--- config.mk ---
export PLATFORM = asap7
export DESIGN_NAME = multicycle_control
export DESIGN_NICKNAME = d
export VERILOG_FILES = /design/src/rtl/multicycle_control.sv
export SDC_FILE = /design/constraint.sdc
export NUM_CORES = 1
export LEC_CHECK = 0
export BUFFER_PORTS_ARGS = -buffer_cell BUFx2_ASAP7_75t_R
export CAP_MARGIN = 20
export CORE_MARGIN = 1.2
export CORE_UTILIZATION = 50
export CORNER = TC
export CTS_BUF_LIST = BUFx16f_ASAP7_75t_R
export DETAILED_ROUTE_END_ITERATION = 6
export PLACE_DENSITY = 0.8
export REMOVE_ABC_BUFFERS = 1
export SYNTH_ARGS = -nofsm -noshare
export SYNTH_HDL_FRONTEND = slang
export SYNTH_SLANG_ARGS = --single-unit
--- constraint.sdc ---
# times in ps, capacitances in fF
create_clock -name clk -period 291 [get_ports clk]
set_input_delay 29.1 -clock clk [delete_from_list [all_inputs] [get_ports clk]]
set_output_delay 29.1 -clock clk [all_outputs]
set_load 2 [all_outputs]
--- src/rtl/multicycle_control.sv ---
// Multicycle RV32I control unit: Moore sequencer with registered strobes,
// plus combinational ALU-control and immediate-select decoders.
// PCWrite is the only output that also depends on a live input (zero).
module multicycle_control (
  input  logic       clk,
  input  logic       rst,
  input  logic [6:0] op,
  input  logic [2:0] funct3,
  input  logic       funct7b5,
  input  logic       zero,
  output logic       PCWrite,
  output logic       AdrSrc,
  output logic       MemWrite,
  output logic       IRWrite,
  output logic       RegWrite,
  output logic [1:0] ResultSrc,
  output logic [1:0] ALUSrcA,
  output logic [1:0] ALUSrcB,
  output logic [2:0] ALUControl,
  output logic [1:0] ImmSrc,
  output logic [3:0] state
);

  typedef enum logic [3:0] {
    StFetch    = 4'd0,
    StDecode   = 4'd1,
    StMemAdr   = 4'd2,
    StMemRead  = 4'd3,
    StMemWb    = 4'd4,
    StMemWrite = 4'd5,
    StExecuteR = 4'd6,
    StExecuteI = 4'd7,
    StAluWb    = 4'd8,
    StBeq      = 4'd9,
    StJal      = 4'd10
  } state_e;

  localparam logic [6:0] OpLw    = 7'b0000011;
  localparam logic [6:0] OpSw    = 7'b0100011;
  localparam logic [6:0] OpRType = 7'b0110011;
  localparam logic [6:0] OpIType = 7'b0010011;
  localparam logic [6:0] OpBeq   = 7'b1100011;
  localparam logic [6:0] OpJal   = 7'b1101111;

  typedef struct packed {
    logic       pc_update;
    logic       branch;
    logic       adr_src;
    logic       mem_write;
    logic       ir_write;
    logic       reg_write;
    logic [1:0] result_src;
    logic [1:0] alu_src_a;
    logic [1:0] alu_src_b;
    logic [1:0] alu_op;
  } ctrl_t;

  // Moore strobes for a given state; anything not set stays 0.
  function automatic ctrl_t ctrl_for(state_e s);
    ctrl_t c;
    c = '0;
    case (s)
      StFetch: begin
        c.ir_write   = 1'b1;
        c.pc_update  = 1'b1;
        c.alu_src_b  = 2'b10;
        c.result_src = 2'b10;
      end
      StDecode: begin
        c.alu_src_a = 2'b01;
        c.alu_src_b = 2'b01;
      end
      StMemAdr: begin
        c.alu_src_a = 2'b10;
        c.alu_src_b = 2'b01;
      end
      StMemRead:  c.adr_src = 1'b1;
      StMemWb: begin
        c.result_src = 2'b01;
        c.reg_write  = 1'b1;
      end
      StMemWrite: begin
        c.adr_src   = 1'b1;
        c.mem_write = 1'b1;
      end
      StExecuteR: begin
        c.alu_src_a = 2'b10;
        c.alu_op    = 2'b10;
      end
      StExecuteI: begin
        c.alu_src_a = 2'b10;
        c.alu_src_b = 2'b01;
        c.alu_op    = 2'b10;
      end
      StAluWb:    c.reg_write = 1'b1;
      StBeq: begin
        c.alu_src_a = 2'b10;
        c.alu_op    = 2'b01;
        c.branch    = 1'b1;
      end
      StJal: begin
        c.alu_src_a = 2'b01;
        c.alu_src_b = 2'b10;
        c.pc_update = 1'b1;
      end
      default: c = '0;
    endcase
    return c;
  endfunction

  state_e state_q, state_d;
  ctrl_t  ctrl_q;

  // Next-state sequencing; unused encodings fall back to FETCH.
  always_comb begin
    state_d = StFetch;
    case (state_q)
      StFetch:  state_d = StDecode;
      StDecode: begin
        case (op)
          OpLw, OpSw: state_d = StMemAdr;
          OpRType:    state_d = StExecuteR;
          OpIType:    state_d = StExecuteI;
          OpBeq:      state_d = StBeq;
          OpJal:      state_d = StJal;
          default:    state_d = StFetch;
        endcase
      end
      // op[5] separates sw (1) from lw (0).
      StMemAdr:   state_d = op[5] ? StMemWrite : StMemRead;
      StMemRead:  state_d = StMemWb;
      StExecuteR: state_d = StAluWb;
      StExecuteI: state_d = StAluWb;
      StJal:      state_d = StAluWb;
      default:    state_d = StFetch;
    endcase
  end

  // State and strobes registered together so strobes always match the state.
  always_ff @(posedge clk or posedge rst) begin
    if (rst) begin
      state_q <= StFetch;
      ctrl_q  <= ctrl_for(StFetch);
    end else begin
      state_q <= state_d;
      ctrl_q  <= ctrl_for(state_d);
    end
  end

  // ALU operation from ALUOp and instruction fields.
  always_comb begin
    ALUControl = 3'b000;
    case (ctrl_q.alu_op)
      2'b01: ALUControl = 3'b001;
      2'b10: begin
        case (funct3)
          3'b000:  ALUControl = (op[5] & funct7b5) ? 3'b001 : 3'b000;
          3'b010:  ALUControl = 3'b101;
          3'b110:  ALUControl = 3'b011;
          3'b111:  ALUControl = 3'b010;
          default: ALUControl = 3'b000;
        endcase
      end
      default: ALUControl = 3'b000;
    endcase
  end

  // Immediate format depends only on op so DECODE sees the right immediate.
  always_comb begin
    ImmSrc = 2'b00;
    case (op)
      OpSw:    ImmSrc = 2'b01;
      OpBeq:   ImmSrc = 2'b10;
      OpJal:   ImmSrc = 2'b11;
      default: ImmSrc = 2'b00;
    endcase
  end

  // Output drive; PCWrite mixes in the live zero flag for branches.
  always_comb begin
    PCWrite   = ctrl_q.pc_update | (ctrl_q.branch & zero);
    AdrSrc    = ctrl_q.adr_src;
    MemWrite  = ctrl_q.mem_write;
    IRWrite   = ctrl_q.ir_write;
    RegWrite  = ctrl_q.reg_write;
    ResultSrc = ctrl_q.result_src;
    ALUSrcA   = ctrl_q.alu_src_a;
    ALUSrcB   = ctrl_q.alu_src_b;
    state     = state_q;
  end

endmodule

Word level (Yosys, flattened, before mapping) --
Cells that the tools add are included.
Operators by class: bitwise operators 3, equality and inequality tests 27, reductions and logical operators 12, multiplexer cells 17
Operators by type and width (number):
- case mux 4 bit (5 select lines) | 2
- equality test 4 x 3 -> 1 bit, second input constant | 6
- equality test 4 x 2 -> 1 bit, second input constant | 4
- equality test 4 bit, second input constant | 4
- case mux 2 bit (2 select lines) | 4
- equality test 7 x 6 -> 1 bit, second input constant | 2
- equality test 7 bit, second input constant | 2
- case mux 3 bit (4 select lines) | 1
- OR reduction 2 bit | 6
- equality test 4 x 1 -> 1 bit, second input constant | 2
- logical NOT 4 bit | 2
- equality test 7 x 2 -> 1 bit, second input constant | 1
- equality test 7 x 5 -> 1 bit, second input constant | 1
- 2-to-1 mux 1 bit | 7
- equality test 3 bit, second input constant | 2
- case mux 2 bit (3 select lines) | 1
- case mux 3 bit (2 select lines) | 1
- OR reduction 3 bit | 2
- OR reduction 4 bit | 1
- equality test 3 x 2 -> 1 bit, second input constant | 1
- logical NOT 3 bit | 1
- 2-to-1 mux 3 bit | 1
- bitwise AND 1 bit | 2
- equality test 2 x 1 -> 1 bit, second input constant | 1
- 2 further kinds | 2
Storage, ports and cells: register bits after elaboration 18, logic and storage cells 70

Logic depth before layout (Yosys ltp) --
Gate-level depths: netlist (run 1).
depth after elaboration 7, mapped depth 7, depth with buffers taken out 7

Least setup slack after synthesis (run 1) --
No wires, ideal clock.
kind flip-flop to flip-flop, start point register state_q[0] (netlist: state[0]), end point register ctrl_q (netlist bit ALUSrcB[0]), slack 35.4 ps, library setup time 18.8 ps, period minus slack after synthesis 255.6 ps, arrival 236.8 ps, stages on the path, launching flop included 8, cell sequence DFFASRHQNx1 INVx5 AND4x2 OA21x2 AOI21x1 INVx4 XNOR2x1 AO22x2
Between the ends: word-level cells in the longest chain between the ends 6, elaborated cells between the ends (all ways) 17
Ends and longest elaborated chain:
- start: declaration | RTL line 111 | state_e state_q, state_d;
- start signal: assignment | RTL line 142 | state_q <= StFetch;
- start signal: assignment | RTL line 145 | state_q <= state_d;
- equality test 4 bit / equality test 4 x 3 -> 1 bit (equally long branches) | RTL line 117 | case (state_q)
- OR reduction 3 bit (no line)
- case mux 4 bit (5 select lines) (*) | RTL line 117
- net state_d[1] | RTL line 111
- equality test 4 x 3 -> 1 bit, or another cell as far along | RTL line 62 | case (s)
- OR reduction 3 bit (no line) / OR reduction 2 bit (equally long branches)
- case mux 2 bit (2 select lines) (*) | RTL line 62
- end signal: assignment | RTL line 143 | ctrl_q <= ctrl_for(StFetch);
- end signal: assignment | RTL line 146 | ctrl_q <= ctrl_for(state_d);
- end: declaration | RTL line 112 | ctrl_t ctrl_q;
The timed path passes the listed nets; every way through them passes the cells marked *.

Worst setup path after layout (run 1) --
Ends and elaborated chain as after synthesis.

==> flow_summary.yaml, run 1 <==
cells_and_area:
  n_antenna_cell: 0
  fin_cells: 178
  nets: 157
  area_growth_pct: 35.36
  drive_gt1_share_pct: 39.44
  final_area_um2: 17.19
placement:
  gp_congestion: 0.4494
  placed_cells: 174
  io_buffers: 33
  hpwl_um: 209
  place_area_um2: 16.18
  place_ws_ps: 27.16
power:
  p_seq_share_pct: 27.2
  p_sw_share_pct: 32.29
  p_per_area_mw_per_mm2: 15050
  vdd_ir_drop_max_mv: 6.579
  p_clk_share_pct: 37.3
  p_sw_mw: 0.08350
  internal-power_mw: 0.1751
  p_leak_nw: 13.61
  p_comb_share_pct: 35.4
clock_tree:
  clk_latency_ps: 36
  ctsResizeCount: 0
  cts_made_buffers: 3
  cts.hold.buffers_added: 0
  max-clock-path-buffers: 2
  postCtsSetupBuffers: 0
  clockRootBuffer: "BUFx16f"
  cts_sinks: 15
  cts_tree: "built"
  clk_pin_slew_worst_paths_ps: 9
  htreeDepth: 1
flow_run:
  drv_cap: 0
timing:
  fin_crit_ps: 268.3
  min_period_over_period_pct: 92.21
  fmax_ghz: 3.727
  finalHoldViolCount: 0
  relSlewSlack_pct: 60.06
  rsz0062_at_grt: "false"
  setup_slack_ps: 22.67
  setup_viol: 0
  tns_ps: 0
  fin_skew_ps: 1.594
  slew_viol_final: 0
  tightest_slew_ps: 127.8
critical_path:
  crit_family: "flip-flops"
  crit_buf_inv: 2
  crit_fanout: 7
  path_cells: "INVx5 -> AND4x2 -> OA21x2 -> AOI21x1 -> INVx4 -> XNOR2x1 -> AO22x2"
  crit_cells: 7
  path_class: "reg -> reg"
  worst-endpoint-arrival_ps: 287
  cp-start-kind: "flip-flop"
  slowest_stage: "DFFASRHQNx1"
  cp_slowest_stage_delay_ps: 82
  cp.required_ps: 309
  cp-end-kind: "flip-flop"
  reg2reg_depth: 7
synth:
  synth_warnings: 1
  synth_area_per_cell_um2: 0.1283
  syn-cell-area_um2: 12.70
  synth_cells: 99
  synth_top_cells_by_area: "DFFASRHQNx1 45%, INVx1 7.2%, AND3x1 6.9%, AO21x1 4.8%, BUFx2 4.6%"
  yosysTopAreaCell: "DFFASRHQNx1"
  synth_cell_types: 28
  ys_seq_area_share_pct: 44.78
  synth_seq_cells: 15
  synth.top_cell.area_share_pct: 44.78
detailed_routing:
  wl_m4_um: 20
  totalWireLength_um: 250
  vias: 979
  ant_nets: 0
  drt_iter0_drc: 59
  top_layer_used: "M5"
  first_pass_iters: 4
  drcViolationCount: 0
  wl_per_cell_um: 1.404
  wl_m2_um: 85
  dr_wl_m3_um: 123
  vias_per_cell: 5.500
die:
  fp.dieArea_um2: 55.34
  io_pins: 34
  die_x_um: 7.439
  num_rows: 18
  die-height_um: 7.439
  core_area_um2: 24.14
  start_util_pct: 52.60
global_route:
  gr-total-overflow: 0
  grt_pass1_wl_um: 428
  grt_pass1_vias: 950
  grt_usage_pct: 5.906
  grt_max_degree: 16
hold_path:
  hold_class: "in -> async"
outcome:
  run_status: "finished clean"
-- state kept, by name (all words and copies together) (netlist names) --
register   flops
RegWrite       1
IRWrite        1
MemWrite       1
ctrl_q         2
ResultSrc      1
AdrSrc         1
ALUSrcA        2
state          4
ALUSrcB        2
-- cells in the final DEF (no fill, tap or decap), drive strengths merged --
cell	Yosys	final
AND2	5	5
AND3	10	10
AND4	4	4
AND5	1	1
AO21	7	7
AO22	1	1
AO32	1	1
AO33	2	2
AOI21	2	2
AOI22	1	1
BUF	8	36
DFFASRHQN	15	15
INV	25	26
NAND2	3	3
NOR2	3	3
OA21	2	2
OA211	2	2
OR2	1	1
OR3	4	4
TIEHI	1	15
XNOR2	1	1
-- kinds of logic (layout without fill, tap and decap cells) --
kind of cell	after synthesis	count (layout)	share of synthesized area, %
buf+inv	33	62	14.70
simple gates	31	31	23.19
other cells	1	15	0.3444
flops	15	15	44.78
compound gates	18	18	15.61
xor+xnor	1	1	1.378
-- routing by layer --
metal,track usage (%),up-vias
M6,0,0
M4,2.317,24
M3,11.20,60
M1,-,387
M2,11.34,508
M7,0,-
M5,4.306,0
-- layout make-up --
| cell class | instances | area, um^2 |
|---|---|---|
| Fill cell | 129 | 6.955 |
| Sequential cell | 15 | 5.686 |
| Multi-Input combinational cell | 50 | 5.103 |
| Timing Repair Buffer | 33 | 2.406 |
| Inverter | 25 | 1.283 |
| Tap cell | 36 | 1.050 |
| Clock buffer | 3 | 0.9623 |
| Tie cell | 15 | 0.6561 |
| Clock inverter | 1 | 0.04374 |
-- metrics by stage --
stage	power, mW	hold slack, ps	util, %
final	0.2586	22.91	71.20
after global routing	0.2675	26.75	71.20
after CTS	0.2599	23.97	71.20
after detailed placement	0.1632	62.20	67.03
after global placement	0.1626	61.57	67.03
after floorplan	0.1344	36.19	-
-- power groups by stage --
stage	combinational (mW)	clock [mW]	sequential, mW
floorplan	0.0641	0	0.0703
global placement	0.0915	0	0.0710
detailed placement	0.0921	0	0.0711
CTS	0.0924	0.0971	0.0705
global route	0.0969	0.0994	0.0712
finish	0.0917	0.0965	0.0705
-- worst register-to-register path, delay by kind of cell, from the launching register on --
family	cells	stage delay, ps
buffers and inverters	2	32
DFF	1	82
xor gates and xnor gates	1	22
and+or+nand+nor	1	45
AOI/OAI and AO/OA	3	70
-- worst paths after layout --
path / from / endpoint / slack [ps]
min in group clk: op[4] / ctrl_q[1]$_DFF_PP0_ / 25
max reg2reg: state[0]$_DFF_PP0_ / ALUSrcB[0]$_DFF_PP0_ / 23
min: rst / state[3]$_DFF_PP0_ / 23
max in group asynchronous: rst / ALUSrcB[1]$_DFF_PP1_ / 208
max: state[0]$_DFF_PP0_ / ALUSrcB[0]$_DFF_PP0_ / 23
min reg2reg: state[1]$_DFF_PP0_ / RegWrite$_DFF_PP0_ / 72
-- cell usage after synthesis (all sizes together) --
library cell / instances
AOI21: 2
AO33: 2
AO32: 1
OA211: 2
AND5: 1
NOR2: 3
XNOR2: 1
AND2: 5
AO22: 1
AND3: 10
AND4: 4
NAND2: 3
TIEHI: 1
AO21: 7
INV: 25
DFFASRHQN: 15
OR3: 4
AOI22: 1
BUF: 8
OR2: 1
OA21: 2
(Power assumes the default switching activity.)
==> run 2: changes to the inputs <==
BUFFER_PORTS_ARGS = not set   (was -buffer_cell BUFx2_ASAP7_75t_R)
CORE_UTILIZATION = 35   (was 50)
DONT_BUFFER_PORTS = 1   (was not set)
PLACE_DENSITY = not set   (was 0.8)
==> run 2 against run 1 <==
Hold slack got worse by 20 ps; die area is 28% higher; register-to-register slack better by 5 ps; via count down 13%; total power is 6.8% lower; flip-flop and latch count stayed put; critical endpoint is now ALUSrcA[1]$_DFF_PP0_; largest power group unchanged; highest routed layer unchanged.
==> flow_summary.yaml, run 2 (same netlist as run 1, synthesis figures left out) <==
outcome:
  run_status: "finished clean"
cells_and_area:
  final_area_um2: 15.13
  post-route-util_pct: 44.94
  largest_reg_flops: 4
  nets: 126
  final_common_cell: "INVx1"
  fin_cells: 153
  drive_gt1_share_pct: 23.42
  layout_common_cells: "21 x INVx1, 15 x DFFASRHQNx1, 15 x TIEHIx1, 10 x AND3x1, 7 x AO21x1"
  n_antenna_cell: 0
  area_growth_pct: 19.17
clock_tree:
  clockRootBuffer: "BUFx16f"
  cts_sinks: 15
  htreeDepth: 1
  postCtsSetupBuffers: 0
  clk_pin_slew_worst_paths_ps: 9
  ctsResizeCount: 0
  cts_tree: "built"
  cts.hold.buffers_added: 0
  max-clock-path-buffers: 2
  clk_latency_ps: 36
  cts_made_buffers: 3
critical_path:
  reg2reg_slack_ps: 28
  cp-end-kind: "flip-flop"
  reg2reg_depth: 6
  cp-start-kind: "flip-flop"
  cp.required_ps: 319
  path_class: "reg -> reg"
  r2r_end: "ALUSrcA[1]$_DFF_PP0_"
  worstReg2RegStart: "state[2]$_DFF_PP0_"
  worst-endpoint-arrival_ps: 291
  crit_fanout: 5
hold_path:
  min_from: "op[4]"
  hold_depth: 1
  holdPathEnd: "ctrl_q[1]$_DFF_PP0_"
  hold_class: "in -> reg"
detailed_routing:
  wl_per_cell_um: 1.542
  ant_nets: 0
  totalWireLength_um: 236
  drcViolationCount: 0
  drt_iter0_drc: 22
  vias: 850
  vias_per_cell: 5.556
  first_pass_iters: 2
placement:
  placed_cells: 148
  gp_congestion: 0.4786
  place_area_um2: 14.04
  io_buffers: 0
  hpwl_um: 193.2
timing:
  tns_ps: 0
  relSlewSlack_pct: 59.05
  fin_crit_ps: 262.9
  rsz0062_at_grt: "false"
  slew_viol_final: 0
  fmax_ghz: 3.804
  min_period_over_period_pct: 90.34
  tightest_slew_ps: 131.0
  setup_viol: 0
  finalHoldViolCount: 0
  fin_skew_ps: 1.648
power:
  p_sw_share_pct: 32.56
  p_comb_share_pct: 30.9
  vdd_ir_drop_max_mv: 3.794
  internal-power_mw: 0.1626
  p_seq_share_pct: 28.5
  p_per_area_mw_per_mm2: 15930
  total_power_mw: 0.2411
  p_sw_mw: 0.07850
  p_clk_share_pct: 40.6
  p_leak_nw: 10.74
die:
  core_area_um2: 33.68
  fp.dieArea_um2: 70.95
  io_pins: 34
  die-height_um: 8.423
  start_util_pct: 37.70
  die_x_um: 8.423
  num_rows: 21
global_route:
  grt_max_degree: 16
  grt_pass1_vias: 859
  grt_pass1_wl_um: 379
  grt_usage_pct: 4.357
  gr-total-overflow: 0
flow_run:
  drv_cap: 0
==> run 2: how the worst max path moves through the flow <==
stage	start	to	slack [ps]	cells after the start
final	state[2]$_DFF_PP0_	ALUSrcA[1]$_DFF_PP0_	28	6
after global placement	state[2]$_DFF_PP0_	ALUSrcA[1]$_DFF_PP0_	33	6
after detailed placement	state[2]$_DFF_PP0_	ALUSrcA[1]$_DFF_PP0_	31	6
after global routing	state[0]$_DFF_PP0_	ALUSrcB[0]$_DFF_PP0_	22	7
after CTS	state[2]$_DFF_PP0_	ALUSrcA[1]$_DFF_PP0_	30	6
after floorplan	state[0]$_DFF_PP0_	ALUSrcB[0]$_DFF_PP0_	35	7
==> run 2: through the flow <==
stage / worst slack, ps / hold WS, ps
global route: 22.27 / 2.587
finish: 28.10 / 3.036
global placement: 33.15 / 38.71
detailed placement: 31.07 / 38.82
CTS: 29.83 / 0.2577
floorplan: 35.32 / 36.19
==> run 2: routing by layer <==
layer  GRT usage [%]  vias up  share of wire, %  wire length, um
M7                 0        -                 0                0
M6                 0        0                 0                0
M5             3.485        0                11               27
M4             2.266       21                12               28
M3             8.628       57                45              106
M2             7.324      448                31               73
M1                 -      324                 -                -
==> run 2: layout make-up <==
class	count	area [um^2]
Clock buffer	3	0.9623
Clock inverter	1	0.05832
Fill cell	199	18.55
Inverter	25	1.283
Multi-Input combinational cell	50	5.103
Sequential cell	15	5.686
Tap cell	42	1.225
Tie cell	15	0.6561
Timing Repair Buffer	2	0.1604
==> run 2: power groups by stage <==
stage | Sequential (mW) | Combinational [mW] | Clock [mW]
6_report | 0.0688 | 0.0744 | 0.0979
3_3_place_gp | 0.0693 | 0.0748 | 0
5_1_grt | 0.0695 | 0.0794 | 0.101
2_1_floorplan | 0.0703 | 0.0641 | 0
4_1_cts | 0.0689 | 0.0755 | 0.0986
3_5_place_dp | 0.0695 | 0.0750 | 0
==> run 2: worst max-delay path, cell delays in order (launching register included) <==
cell and delay [ps]:
DFFASRHQNx1 75, INVx3 19, OR3x1 41, AO21x1 24, OA211x2 41, AND3x1 21, OR3x2 33
==> run 3: changes to the inputs <==
PLACE_DENSITY = 0.55   (was not set)
==> run 3 against run 2 <==
Hold slack got worse by 0.83 ps; register-to-register slack gained 2 ps; routed wire length shrank 1.3%; global-route usage barely moved; first-iteration DRC count rose by 27%; die area is the same; non-clock buffer count unchanged; sequential power about the same; via count down 1.1%; cell area is 0.19% higher; largest power group unchanged.
==> flow_summary.yaml, run 3 (same netlist as run 1, synthesis figures left out) <==
outcome:
  run_status: "finished clean"
power:
  p_clk_share_pct: 41.3
  p_leak_nw: 10.79
  p_seq_share_pct: 28.2
  p_sw_share_pct: 32.76
  vdd_ir_drop_max_mv: 3.795
  p_comb_share_pct: 30.5
  p_per_area_mw_per_mm2: 16030
  internal-power_mw: 0.1634
  p_sw_mw: 0.07963
clock_tree:
  ctsResizeCount: 0
  clk_pin_slew_worst_paths_ps: 9
  cts_tree: "built"
  clockRootBuffer: "BUFx16f"
  clk_latency_ps: 36
  htreeDepth: 1
  max-clock-path-buffers: 2
  postCtsSetupBuffers: 0
  cts.hold.buffers_added: 1
  cts_made_buffers: 3
  cts_sinks: 15
timing:
  fin_crit_ps: 261.2
  fin_skew_ps: 1.546
  finalHoldViolCount: 0
  setup_viol: 0
  rsz0062_at_grt: "false"
  slew_viol_final: 0
  min_period_over_period_pct: 89.76
  whs_ps: 2.210
  tns_ps: 0
  fmax_ghz: 3.828
  relSlewSlack_pct: 59.07
  tightest_slew_ps: 131.0
detailed_routing:
  vias: 841
  drcViolationCount: 0
  totalWireLength_um: 233
  ant_nets: 0
  wl_per_cell_um: 1.523
  first_pass_iters: 2
  drt_iter0_drc: 28
  vias_per_cell: 5.497
die:
  io_pins: 34
  fp.dieArea_um2: 70.95
  core_area_um2: 33.68
  die_x_um: 8.423
  start_util_pct: 37.70
  die-height_um: 8.423
  num_rows: 21
critical_path:
  cp_slowest_stage_delay_ps: 76
  cp.required_ps: 321
  crit_fanout: 5
  cp-startpoint: "state[2]$_DFF_PP0_"
  worstReg2RegStart: "state[2]$_DFF_PP0_"
  path_class: "reg -> reg"
  reg2reg_slack_ps: 30
  cp-end-kind: "flip-flop"
  slowest_stage: "DFFASRHQNx1"
  cp-start-kind: "flip-flop"
  path_cells: "INVx3 -> OR3x1 -> AO21x1 -> OA211x2 -> AND3x1 -> OR3x2"
  worst-endpoint-arrival_ps: 291
cells_and_area:
  area_growth_pct: 19.40
  final_common_cell: "INVx1"
  nets: 126
  largest_reg_flops: 4
  n_antenna_cell: 0
  drive_gt1_share_pct: 23.42
  layout_common_cells: "21 x INVx1, 15 x DFFASRHQNx1, 15 x TIEHIx1, 10 x AND3x1, 7 x AO21x1"
hold_path:
  min_from: "op[4]"
  hold_class: "in -> reg"
placement:
  hpwl_um: 194.2
  io_buffers: 0
  gp_congestion: 0.4913
global_route:
  grt_usage_pct: 4.339
  grt_pass1_vias: 853
  grt_max_degree: 16
  gr-total-overflow: 0
  grt_pass1_wl_um: 378
flow_run:
  drv_cap: 0
[run 3: final timing paths]
path	end	cells after the start
max	ALUSrcA[1]$_DFF_PP0_	6
min	ctrl_q[1]$_DFF_PP0_	1
max reg2reg	ALUSrcA[1]$_DFF_PP0_	6
min reg2reg	RegWrite$_DFF_PP0_	1
max in group asynchronous	IRWrite$_DFF_PP1_	1
min in group asynchronous	ALUSrcA[0]$_DFF_PP0_	1
[run 3: area by class of cell]
class | instances | area, um^2
Fill cell | 183 | 18.52
Sequential cell | 15 | 5.686
Multi-Input combinational cell | 50 | 5.103
Inverter | 25 | 1.283
Tap cell | 42 | 1.225
Clock buffer | 3 | 0.9623
Tie cell | 15 | 0.6561
Timing Repair Buffer | 2 | 0.1604
Clock inverter | 1 | 0.08748
[run 3: critical path, delay by kind of cell (launching register included)]
kind,cells,cell delay [ps]
flip-flops,1,76
buffers and inverters,1,19
AO/OA/AOI/OAI,2,65
AND/OR/NAND/NOR,3,95
[run 3: power groups by stage]
| stage | registers [mW] | logic [mW] | clock network (mW) |
|---|---|---|---|
| 2_1_floorplan | 0.0703 | 0.0641 | 0 |
| 3_3_place_gp | 0.0694 | 0.0749 | 0 |
| 3_5_place_dp | 0.0694 | 0.0750 | 0 |
| 4_1_cts | 0.0687 | 0.0753 | 0.101 |
| 5_1_grt | 0.0691 | 0.0788 | 0.104 |
| 6_report | 0.0686 | 0.0741 | 0.100 |
[run 3: stage by stage]
stage          std cells  cell area (um^2)  util [%]  setup slack (ps)  power [mW]
2_1_floorplan        105             12.73         -             35.32      0.1344
3_3_place_gp         148             14.04     41.69             32.81      0.1443
3_5_place_dp         148             14.04     41.69             31.29      0.1444
4_1_cts              153             15.16     45.02             31.00      0.2454
5_1_grt              153             15.16     45.02             23.72      0.2519
6_report             153             15.16     45.02             29.79      0.2431
[run 3: metal layers]
metal / GRT usage, % / vias to the layer above / routed length [um]
M6: 0 / 0 / 0
M5: 3.485 / 0 / 27
M7: 0 / - / 0
M2: 7.568 / 436 / 75
M1: - / 325 / -
M4: 1.968 / 21 / 26
M3: 8.582 / 59 / 103
